### src/rtl/flash_rx.sv
// +--------------------------------------------------------------------------+
// | flash_rx : receiver for an active-low stretched flash line.              |
// | Two-flop synchronizer, glitch qualification (MIN_LEN), width report and  |
// | optional stuck-low detection when FLASH_RX_TIMEOUT_EN is defined.        |
// | Revision : 1.0                                                           |
// +--------------------------------------------------------------------------+
`default_nettype none

module flash_rx #(
    parameter int unsigned MIN_LEN = 4,
    parameter int unsigned MAX_LEN = 50000
) (
    input  logic        clk,
    input  logic        rst_n,
    input  logic        in,
    output logic        trig,
    output logic        done,
    output logic [15:0] width,
    output logic        busy,
    output logic        stuck
);

    if (MIN_LEN < 1 || MIN_LEN > 255 || MAX_LEN <= MIN_LEN || MAX_LEN > 65534) begin : g_param_chk
        $error("flash_rx: MIN_LEN/MAX_LEN out of legal range");
    end

    localparam logic [15:0] c_MIN = 16'(MIN_LEN);
`ifdef FLASH_RX_TIMEOUT_EN
    localparam logic [15:0] c_MAX = 16'(MAX_LEN);
`endif

    typedef enum logic [1:0] {
        ST_IDLE   = 2'd0,
        ST_QUAL   = 2'd1,
        ST_ACTIVE = 2'd2
`ifdef FLASH_RX_TIMEOUT_EN
        ,
        ST_STUCK  = 2'd3
`endif
    } state_t;

    state_t      r_state;
    logic        r_s1;
    logic        r_s0;
    logic [15:0] r_cnt;
    logic [15:0] r_width;
    logic        r_trig;
    logic        r_done;
    logic        r_busy;
    logic [15:0] w_cnt_inc;

    // Low-sample counter pins at all-ones rather than wrapping.
    assign w_cnt_inc = (r_cnt == 16'hFFFF) ? r_cnt : r_cnt + 16'd1;

`ifdef FLASH_RX_TIMEOUT_EN
    logic r_stuck;
    assign stuck = r_stuck;
`else
    assign stuck = 1'b0;
`endif

    always_ff @(posedge clk or negedge rst_n) begin
        if (!rst_n) begin
            r_s1    <= 1'b1;
            r_s0    <= 1'b1;
            r_state <= ST_IDLE;
            r_cnt   <= 16'd0;
            r_width <= 16'd0;
            r_trig  <= 1'b0;
            r_done  <= 1'b0;
            r_busy  <= 1'b0;
`ifdef FLASH_RX_TIMEOUT_EN
            r_stuck <= 1'b0;
`endif
        end else begin
            r_s1   <= in;
            r_s0   <= r_s1;
            r_trig <= 1'b0;
            r_done <= 1'b0;
            case (r_state)
                ST_IDLE: begin
                    if (!r_s0) begin
                        r_cnt <= 16'd1;
                        if (c_MIN == 16'd1) begin
                            r_state <= ST_ACTIVE;
                            r_trig  <= 1'b1;
                            r_busy  <= 1'b1;
                        end else begin
                            r_state <= ST_QUAL;
                        end
                    end
                end
                ST_QUAL: begin
                    if (r_s0) begin
                        r_state <= ST_IDLE;
                    end else begin
                        r_cnt <= w_cnt_inc;
                        if (w_cnt_inc == c_MIN) begin
                            r_state <= ST_ACTIVE;
                            r_trig  <= 1'b1;
                            r_busy  <= 1'b1;
                        end
                    end
                end
                ST_ACTIVE: begin
                    if (r_s0) begin
                        r_width <= r_cnt;
                        r_done  <= 1'b1;
                        r_busy  <= 1'b0;
                        r_state <= ST_IDLE;
                    end else begin
                        r_cnt <= w_cnt_inc;
`ifdef FLASH_RX_TIMEOUT_EN
                        if (w_cnt_inc == c_MAX) begin
                            r_state <= ST_STUCK;
                            r_stuck <= 1'b1;
                            r_busy  <= 1'b0;
                        end
`endif
                    end
                end
`ifdef FLASH_RX_TIMEOUT_EN
                ST_STUCK: begin
                    // Release from a stuck line is silent: no width, no done.
                    if (r_s0) begin
                        r_state <= ST_IDLE;
                        r_stuck <= 1'b0;
                    end
                end
`endif
                default: r_state <= ST_IDLE;
            endcase
        end
    end

    assign trig  = r_trig;
    assign done  = r_done;
    assign busy  = r_busy;
    assign width = r_width;

endmodule

`default_nettype wire

### config.mk
export PLATFORM = asap7
export DESIGN_NAME = flash_rx
export DESIGN_NICKNAME = d
export VERILOG_FILES = /design/src/rtl/flash_rx.sv
export SDC_FILE = /design/constraint.sdc
export NUM_CORES = 1
export LEC_CHECK = 0
export BUFFER_PORTS_ARGS = -buffer_cell BUFx2_ASAP7_75t_R
export CAP_MARGIN = 20
export CORE_MARGIN = 1
export CORE_UTILIZATION = 53
export CORNER = TC
export DETAILED_ROUTE_END_ITERATION = 7
export HOLD_SLACK_MARGIN = 6.0
export PLACE_DENSITY = 0.81
export SYNTH_ARGS = -nofsm -noshare
export SYNTH_HDL_FRONTEND = slang
export SYNTH_SLANG_ARGS = --single-unit
### constraint.sdc
# times in ps, capacitances in fF
create_clock -name clk -period 280 [get_ports clk]
set_input_delay 56 -clock clk [delete_from_list [all_inputs] [get_ports clk]]
set_output_delay 56 -clock clk [all_outputs]
set_load 2 [all_outputs]
# Yosys cells after proc, flatten, opt, wreduce, memory -nomap -nowiden
# Cells that the tools add are included.
# classes
n_reduce_logical	8
n_eq_ne	10
n_addsub	1
n_mux	18
# ops
op	n
$mux 16	3
$pmux 16 s2	1
$add 16x1->16 const B	1
$eq 16x16->1 const B	1
$eq 16x3->1 const B	1
$ne 2x2->1 const B	5
$mux 1	8
$mux 2	4
$pmux 2 s3	1
$reduce_and 3->1	2
$reduce_and 4->1	1
$reduce_bool 2->1	2
$ne 3x3->1 const B	1
$eq 2x1->1 const B	1
$eq 2x2->1 const B	1
$logic_not 2->1	1
$pmux 1 s2	1
$reduce_and 2->1	1
$reduce_or 2->1	1
# word_totals
reg_bits	39
in_bits	3
out_inout_bits	20

# Depth between registers and ports, before layout
# Gate-level depths: netlist of the first run.
# depth
word_depth	6
ltp_mapped	8

# Worst setup path before layout of the first run
# Ideal clock, no wire load.
# synth_timing
path_kind	register -> register
startpoint	reg r_cnt[0]
endpoint	reg r_busy, in the netlist busy
n_path_buf	2
setup_slack_ps	-22.9
setup_time_ps	21.7
stages_incl_launch_ff	8
required_time_ps	258.3
arrival_ps	281.2
period_less_slack_ps	302.9
path_cell_list	DFFASRHQNx1 -> BUFx6f -> OR5x1 -> BUFx6f -> OR4x2 -> OAI22x1 -> AND4x2 -> AO32x1
# synth_between
elab_chain_len	5
# synth_rtl
item	line_no	source
start: declaration	45	logic [15:0] r_cnt;
start signal: assignment	97	r_cnt <= w_cnt_inc;
start signal: assignment	112	r_cnt <= w_cnt_inc;
$add 16x1->16 or $eq 16x16->1 (tied branches)	53	assign w_cnt_inc = (r_cnt == 16'hFFFF) ? r_cnt : r_cnt + 16'd1;
$mux 16 (*)	53	
$eq 16x3->1 (*)	98	if (w_cnt_inc == c_MIN) begin
$ne 2x2->1 (no line) (*)	-	
$reduce_and 4->1 (no line) (*)	-	
end signal: assignment	71	r_busy <= 1'b0;
end signal: assignment	101	r_busy <= 1'b1;
end signal: assignment	109	r_busy <= 1'b0;
end: declaration	49	logic r_busy;
# Mark *: on every way between the ends. The rest lies on a longest branch, timed or not.
# A chain may end at the register's enable or synchronous reset.

# Final worst setup path of the first run
# layout_timing
startpoint	reg r_cnt[2]
endpoint	reg r_trig, in the netlist trig
# layout_between
elab_chain_len	6
# layout_rtl
item	line_no	source
$add 16x1->16 or $eq 16x16->1 (tied branches)	53	
$mux 16 (*)	53	
$eq 16x3->1 (*)	98	
$mux 1 (*)	98	
$mux 1 (*)	94	if (r_s0) begin
$mux 1 (*)	80	case (r_state)
end signal: assignment	78	r_trig <= 1'b0;
end signal: assignment	86	r_trig <= 1'b1;
end signal: assignment	100	r_trig <= 1'b1;
end: declaration	47	logic r_trig;
# Marked as above.

==> flow_summary.ini, run 1 <==
[cells_and_area]
design_area_um2 = 38.9
num-nets-final = 306
layout-drive-gt1-share_pct = 36.8
diodes = 0
area_growth_syn_to_layout_pct = 22.2
instances_no_fill = 360

[logic_synthesis]
async_reset_ff_share_pct = 100
yosysWarnings = 1
syn_area_um2 = 31.8
synth-seq-cells = 39
yosysSeqAreaShare_pct = 46.4
synthFlopType = DFFASRHQNx1
ys_types = 33
syn_inst = 221
syn_area_per_cell_um2 = 0.144

[sta]
finalCritPeriodShare_pct = 102
hold_viol = 0
rsz0062_at_grt = true
finalClockSkew_ps = 6.83
slew_viol_final = 0
worst_pin_slew_ps = 173
setup_viol = 3
min_period_ps = 284
fin_ws_ps = -4.48
setup_tns_ps = -10.2
fmax_mhz = 3520
relSlewSlack_pct = 45.8

[die]
die_area_um2 = 95.0
num_rows = 28
initial_utilization_pct = 54.5
die_w_um = 9.75
ios = 23
die_h_um = 9.75
coreArea_um2 = 58.4

[outcome]
status = finished, violations left
violations = setup timing

[detailed_routing]
firstDrtPassIters = 3
viasPerCell = 6.46
m2_length_um = 211
drt_iter0_markers = 75
postRouteAntennaNets = 0
drcViolationCount = 0
wire_per_inst_um = 1.62
route.m4.wl_um = 72
wl_m3_um = 286
finalWirelength_um = 582
vias = 2326

[min_path]
hold_start = in
whs_endpoint = r_s1
hold_depth = 2
min_path_type = in -> reg

[setup_path]
reg2regPathDepth = 6
crit_slowest_cell = DFFASRHQNx1
crit_required_ps = 320
r2r-end = trig
cp_cell_sequence = OR5x1 -> BUFx6f -> OR4x2 -> OAI22x1 -> AND4x2 -> AND3x1
reg2reg_slack_ps = -4
path_class = reg -> reg
slowest_delay_ps = 66
worstPathArrival_ps = 324
critPathLaunchType = register
r2r-start = r_cnt[2]
endpoint_kind = register
cp_max_fo = 8

[place]
place_congestion = 0.528
hpwl_um = 420
placed_cell_area_um2 = 37.4
dp_cells = 345
io_buffers = 21

[global_route]
grt_max_degree = 40
grt_usage_pct = 7.64
grt_pass1_vias = 1982
gr-total-overflow = 0
grt_pass1_wl_um = 947

[power_and_ir_drop]
peakVddDrop_mv = 2.57
p_per_area_nw_per_um2 = 13400
p_leak_nw = 31.7

[cts]
cts_tree = done
path_clk_slew_ps = 37
cts-root-buf = BUFx2
clk_latency_ps = 55
cts.htree.levels = 2
cts_buffers = 5
cts_sinks = 39
cts_buffer_depth = 2

[flow_run]
drv_cap = 0
[sequential cells by signal, indices dropped and copies added (netlist names)]
signal / cells
r_cnt: 16
done: 1
r_s1: 1
trig: 1
width: 16
busy: 1
r_state: 2
r_s0: 1
[kinds of logic (layout without fill, tap and decap cells)]
| logic type | after synthesis | in the layout | synth area share [%] |
|---|---|---|---|
| flip-flops | 39 | 39 | 46.4 |
| XOR/XNOR | 2 | 2 | 1.01 |
| AND/OR/NAND/NOR | 64 | 64 | 19.3 |
| other | 2 | 40 | 0.275 |
| buffers and inverters | 50 | 95 | 10.4 |
| AO/OA/AOI/OAI | 64 | 64 | 22.6 |
[layout by cell type (no fill, tap or decap), types with 2 or more instances in the layout]
cell	count
AND2x2	9
AND3x1	2
AND4x1	3
AND5x1	2
AO21x1	11
AO32x1	6
AOI21x1	9
BUFx2	27
BUFx3	28
BUFx6f	5
DFFASRHQNx1	39
INVx1	32
NAND2x1	18
NOR2x1	6
NOR3x1	2
OA21x2	24
OAI21x1	2
OAI22x1	8
OR2x4	2
OR3x1	8
OR4x2	5
OR5x1	2
TIEHIx1	39
XOR2x2	2
[layout make-up]
type                            instances  area (µm²)
Clock buffer                            7       0.744
Fill cell                             313        19.5
Timing Repair Buffer                   55        4.78
Inverter                               32        1.40
Clock inverter                          1      0.0729
Sequential cell                        39        14.8
Tie cell                               40        1.75
Multi-Input combinational cell        130        13.7
Tap cell                               56        1.63
[where the power goes]
| part | internal [mW] | total (mW) | leakage (nW) | switching [mW] |
|---|---|---|---|---|
| sequential | 0.189 | 0.204 | 6.18 | 0.0153 |
| clock | 0.0465 | 0.102 | 0.964 | 0.0553 |
| combinational | 0.104 | 0.217 | 24.5 | 0.113 |
[cells in the mapped netlist, types with 5 or more instances]
| master | count | area (µm²) |
|---|---|---|
| AO21x1 | 11 | 0.962 |
| AO32x1 | 6 | 0.700 |
| OA21x2 | 24 | 2.45 |
| DFFASRHQNx1 | 39 | 14.8 |
| NOR2x1 | 6 | 0.525 |
| BUFx6f | 7 | 1.02 |
| OR4x2 | 5 | 0.583 |
| OAI22x1 | 8 | 1.17 |
| NAND2x1 | 18 | 1.57 |
| BUFx2 | 8 | 0.583 |
| OR3x1 | 9 | 0.787 |
| AND2x2 | 10 | 0.875 |
| AOI21x1 | 9 | 1.05 |
| INVx1 | 32 | 1.40 |
[metrics by stage]
step | util [%] | worst slack (ps) | hold WS [ps] | total power [mW]
floorplan | - | -20.0 | 29.3 | 0.369
global placement | 64.0 | 0.512 | 47.9 | 0.425
detailed placement | 64.0 | -1.83 | 48.8 | 0.427
CTS | 66.1 | -3.36 | 14.2 | 0.525
global route | 66.6 | -9.69 | 11.5 | 0.541
finish | 66.6 | -4.48 | 13.2 | 0.523
[worst max-delay path by stage]
stage / startpoint / endpoint / slack (ps) / depth (start not counted)
after floorplan: r_cnt[2] / busy / -20 / 7
after global placement: r_cnt[2] / busy / 0.5 / 6
after detailed placement: r_cnt[2] / busy / -2 / 6
after CTS: r_cnt[2] / trig / -3 / 6
after global routing: r_cnt[2] / busy / -10 / 6
final: r_cnt[2] / trig / -4 / 6
[worst max-delay path, delay by kind of cell (launching register included)]
family | cells | cell delay [ps]
compound gates | 1 | 15
buf+inv | 1 | 25
flops | 1 | 66
simple gates | 4 | 165
[routing by layer]
metal / vias to the layer above / share of wire, % / track usage (%)
M7: - / 0 / 0
M6: 0 / 0 / 0
M5: 0 / 1.9 / 1.85
M4: 17 / 12 / 2.11
M3: 155 / 49 / 15.1
M2: 1287 / 36 / 18.2
M1: 867 / - / -
[what timing repair did]
item	CTS	global route
resized for setup	1	2
setup buffers	4	2
pin swaps	0	3
endpoints found under the setup margin	7	10
hold buffers	1	0
hold endpoints to repair	1	0
Power figures use the tool's default switching activity.
==> inputs of run 2 (changes only) <==
ABC_AREA = 1   (was default)
CORE_UTILIZATION = 45   (was 53)
PLACE_DENSITY = 0.71   (was 0.81)
==> run 2 against run 1 <==
The run still ends with setup timing unresolved. Global-route usage rose by 0.085 points. Combinational power is 6% lower. Flip-flop and latch count unchanged. Critical path depth is 5 higher. Synthesized cell count is 35% higher. Synthesized area is 20% higher. Sequential power fell by 34%. Critical path type unchanged. Critical endpoint is now busy. Largest cell class is now multi-input gates.
==> flow_summary.ini, run 2 <==
[logic_synthesis]
synth_top_area_share_pct = 38.8
ys_types = 28
yosysWarnings = 1
async_reset_ff_share_pct = 100
syn_area_per_cell_um2 = 0.128
yosysTopAreaCell = DFFASRHQNx1
synthFlopType = DFFASRHQNx1
syn_inst = 298
synth-seq-cells = 39
yosysSeqAreaShare_pct = 38.8
synth_area_leaders = DFFASRHQNx1 39%, NOR2x1 11%, NAND2x1 9.4%
synth_common_cells = 58 x INVx1, 50 x NOR2x1, 41 x NAND2x1, 39 x DFFASRHQNx1, 17 x AO21x1
yosysMostFrequentCell = INVx1
syn_area_um2 = 38.1

[setup_path]
endpoint_kind = register
cp_max_fo = 4
reg2reg_slack_ps = -13
critPathLaunchType = register
cp-startpoint = r_cnt[13]
worstPathArrival_ps = 329
path_class = reg -> reg
r2r-start = r_cnt[13]
crit_required_ps = 316

[global_route]
gr-total-overflow = 0
grt_max_degree = 35
grt_pass1_wl_um = 1230
grt_usage_pct = 7.72
grt_pass1_vias = 2634

[die]
die_area_um2 = 126
die_h_um = 11.2
coreArea_um2 = 81.3
die_w_um = 11.2
ios = 23
num_rows = 33
initial_utilization_pct = 46.9

[outcome]
violations = setup timing
status = finished, violations left

[power_and_ir_drop]
p_leak_nw = 43.2
clkPwrFrac_pct = 22.5
power_uw = 439
comb_power_share_pct = 46.7
power.internal_uw = 256
p_per_area_nw_per_um2 = 8940
sequentialPowerShare_pct = 30.8
peakVddDrop_mv = 2.91
sw_frac_of_total_pct = 41.7
switching_power_uw = 183

[cts]
cts_buffers = 5
cts_tree = done
cts_buffer_depth = 2
cts-root-buf = BUFx2
cts_sinks = 39
clk_latency_ps = 54
cts.htree.levels = 2
path_clk_slew_ps = 37

[place]
placed_cell_area_um2 = 47.2
hpwl_um = 574
place_congestion = 0.590
io_buffers = 21
dp_slack_ps = -20.2

[sta]
finalCritPeriodShare_pct = 104
min_period_ps = 293
fmax_mhz = 3420
rsz0062_at_grt = true
relSlewSlack_pct = 63.6
finalClockSkew_ps = 5.68
worst_pin_slew_ps = 116
slew_viol_final = 0
setup_viol = 4
fin_ws_ps = -12.5
hold_viol = 0
whs_ps = 11.9

[detailed_routing]
postRouteAntennaNets = 0
drt_iter0_markers = 71
viasPerCell = 5.74
finalWirelength_um = 736
firstDrtPassIters = 3
drcViolationCount = 0
vias = 2751
wire_per_inst_um = 1.54

[cells_and_area]
layout_commonest_cell = INVx1
design_area_um2 = 49.1
diodes = 0
area_growth_syn_to_layout_pct = 28.8
mostFrequentLayoutCells = 52 x INVx1, 51 x BUFx3, 49 x NOR2x1
num-nets-final = 415
layout-drive-gt1-share_pct = 30.3

[flow_run]
drv_cap = 0

[min_path]
min_path_type = in -> reg
hold_start = in
[run 2: critical path, stage by stage, from the launching register on]
cell and delay (ps):
DFFASRHQNx1 68, NOR2x1 21, NAND2x1 27, NOR2x1 26
NAND2x2 25, BUFx6f 25, NAND3x2 11, INVx2 9
NAND2x1 11, NOR3x1 19, NAND2x1 16, OAI21x1 14
[run 2: what timing repair did]
action | CTS | global route
hold buffers | 2 | 0
pin swaps | 14 | 16
resized for setup | 6 | 9
endpoints found under the hold margin | 13 | 0
endpoints found under the setup margin | 5 | 7
setup buffers | 3 | 1
[run 2: power groups by stage]
| stage | Combinational [mW] | Sequential, mW | Clock (mW) |
|---|---|---|---|
| 2_1_floorplan | 0.158 | 0.138 | 0 |
| 3_3_place_gp | 0.199 | 0.139 | 0 |
| 3_5_place_dp | 0.200 | 0.139 | 0 |
| 4_1_cts | 0.203 | 0.135 | 0.100 |
| 5_1_grt | 0.216 | 0.136 | 0.105 |
| 6_report | 0.205 | 0.135 | 0.0987 |
[run 2: final timing paths]
kind,to,depth (start not counted)
max in group asynchronous,r_cnt[15],3
setup / recovery,busy,11
min in group asynchronous,width[2],2
hold / removal,r_s1,2
setup reg to reg,busy,11
hold reg to reg,r_s0,1
[run 2: metrics by stage]
stage	util, %	setup TNS (ps)	std cells
after floorplan	-	-109	336
after global placement	58.1	-44.8	465
after detailed placement	58.1	-56.4	465
after CTS	60.0	-36.8	478
after global routing	60.4	-101	479
final	60.4	-42.0	479
[run 2: area by class of cell]
cell class	count	area, µm²
Timing Repair Buffer	80	7.01
Tap cell	66	1.92
Sequential cell	39	14.8
Inverter	59	2.71
Clock buffer	8	0.787
Fill cell	457	32.2
Tie cell	40	1.75
Multi-Input combinational cell	187	20.1
[run 2: logic make-up (layout without fill, tap and decap cells)]
| kind of cell | Yosys count | count (layout) | synth area share, % |
|---|---|---|---|
| and+or+nand+nor | 121 | 121 | 31.1 |
| AOI/OAI and AO/OA | 59 | 59 | 17.3 |
| xor gates and xnor gates | 7 | 7 | 2.94 |
| other | 2 | 40 | 0.229 |
| buffers and inverters | 70 | 147 | 9.64 |
| DFF | 39 | 39 | 38.8 |
[run 2: per-layer routing]
metal	vias up	global-route usage (%)	routed length [µm]
M1	1103	-	-
M2	1512	17.9	297
M3	120	16.2	373
M4	16	1.82	53
M5	0	1.38	11
M6	0	0	0
M7	-	0	0
==> inputs of run 3 (changes only) <==
CORE_MARGIN = 2.5   (was 1)
==> run 3 against run 2 <==
The run still ends with setup timing unresolved. Largest power group unchanged. Power shrank 3.6%. Design area about the same. Die area increased by 61%. Combinational power is 4% higher. Cell count is the same. Sequential power hardly changed. Wire length rose by 7.1%. Critical endpoint is now r_state[0]. Largest cell class unchanged. Clock-buffer cell count decreased by 2. Sequential share of layout area hardly changed.
==> flow_summary.ini, run 3 (synthesized netlist as in run 2, its figures left out) <==
[power_and_ir_drop]
sequentialPowerShare_pct = 32.0
p_leak_nw = 43.3
switching_power_uw = 183
comb_power_share_pct = 50.7
clkPwrFrac_pct = 17.4
power_uw = 423
peakVddDrop_mv = 2.67
p_per_area_nw_per_um2 = 8610
power.internal_uw = 240
sw_frac_of_total_pct = 43.3

[die]
die_h_um = 14.2
initial_utilization_pct = 46.9
coreArea_um2 = 81.3
die_w_um = 14.2
die_area_um2 = 202
num_rows = 33
ios = 23

[cells_and_area]
mostFrequentLayoutCells = 56 x INVx1, 54 x BUFx3, 47 x NOR2x1
diodes = 0
layout-drive-gt1-share_pct = 30.0
layout_commonest_cell = INVx1
utilization_pct = 60.4
num-nets-final = 417
area_growth_syn_to_layout_pct = 28.9
design_area_um2 = 49.1
nFillCells = 448

[setup_path]
path_class = reg -> reg
crit_required_ps = 317
worstPathArrival_ps = 326
reg2regPathDepth = 11
r2r-start = r_cnt[1]
cp-startpoint = r_cnt[1]
endpoint_kind = register
reg2reg_slack_ps = -10
critPathLaunchType = register
cp_max_fo = 4
r2r-end = r_state[0]

[detailed_routing]
vias = 2734
postRouteAntennaNets = 0
finalWirelength_um = 788
wire_per_inst_um = 1.65
drt_iter0_markers = 48
drcViolationCount = 0
viasPerCell = 5.71
m2_length_um = 306
firstDrtPassIters = 3
wl_m3_um = 406
route.m4.wl_um = 57

[cts]
cts_tree = done
cts-root-buf = BUFx2
cts_sinks = 39
path_clk_slew_ps = 34
cts_buffers = 5
clk_latency_ps = 54
cts.htree.levels = 2
cts_buffer_depth = 2

[place]
place_congestion = 0.593
hpwl_um = 607
io_buffers = 21
placed_cell_area_um2 = 47.3

[global_route]
busiest_layer = M2
grt_pass1_vias = 2670
grt_max_degree = 35
gr-total-overflow = 0
grt_usage_pct = 4.92
m4_usage_pct = 1.33
grt_use_m3_pct = 10.5
grt_use_m2_pct = 10.7
grt_pass1_wl_um = 1280

[sta]
relSlewSlack_pct = 64.4
finalCritPeriodShare_pct = 103
min_period_ps = 290
rsz0062_at_grt = true
finalClockSkew_ps = 4.88
fmax_mhz = 3450
whs_ps = 7.23
worst_pin_slew_ps = 114
hold_viol = 0
slew_viol_final = 0
fin_ws_ps = -9.61
setup_viol = 4

[outcome]
status = finished, violations left
violations = setup timing

[min_path]
min_path_type = in -> async

[flow_run]
drv_cap = 0
-- run 3: area by class of cell --
class                   count  area (µm²)  area share [%]
clock buffers               6       0.437           0.890
inverters                  59        2.64            5.37
multi-input cells         187        20.4            41.5
flip-flops and latches     39        14.8            30.1
well taps                  66        1.92            3.92
tie cells                  40        1.75            3.56
repair buffers             82        7.20            14.7
-- run 3: through the flow --
step                std cells  setup slack (ps)  setup TNS [ps]
detailed placement        467             -16.5           -51.6
global placement          467             -15.4           -42.9
global route              479             -22.8           -84.6
finish                    479             -9.61           -32.9
CTS                       478             -9.99           -34.2
floorplan                 336             -29.7            -109
-- run 3: power groups by stage --
stage	clock network (mW)	registers, mW	logic (mW)
CTS	0.0746	0.135	0.211
detailed placement	0	0.139	0.208
floorplan	0	0.138	0.158
finish	0.0735	0.135	0.214
global placement	0	0.139	0.207
global route	0.0797	0.136	0.224
-- run 3: repair_timing --
action,CTS,global route
setup buffers,4,1
gates resized for setup,8,7
pin swaps,13,6
hold buffers,1,0
endpoints found under the setup margin,4,6
endpoints found under the hold margin,1,0
-- run 3: critical path: stages (launching register included) --
cell and delay (ps):
DFFASRHQNx1 74, NOR2x2 21, NAND2x2 23, NOR2x2 22, BUFx6f 24, NAND2x1 12, OAI21x1 15, NAND2x1 24
NOR2x2 14, NAND3x1 15, OAI21x1 13, NAND2x1 12
-- run 3: worst max path at each step --
stage / end / slack, ps
after floorplan: busy / -30
after global placement: busy / -15
after detailed placement: busy / -17
after CTS: r_state[1] / -10
after global routing: r_state[1] / -23
final: r_state[0] / -10
-- run 3: metal layers --
metal | up-vias | part of all wire, %
M4 | 20 | 7.2
M7 | - | 0
M5 | 0 | 2.3
M2 | 1493 | 39
M1 | 1103 | -
M3 | 118 | 52
M6 | 0 | 0
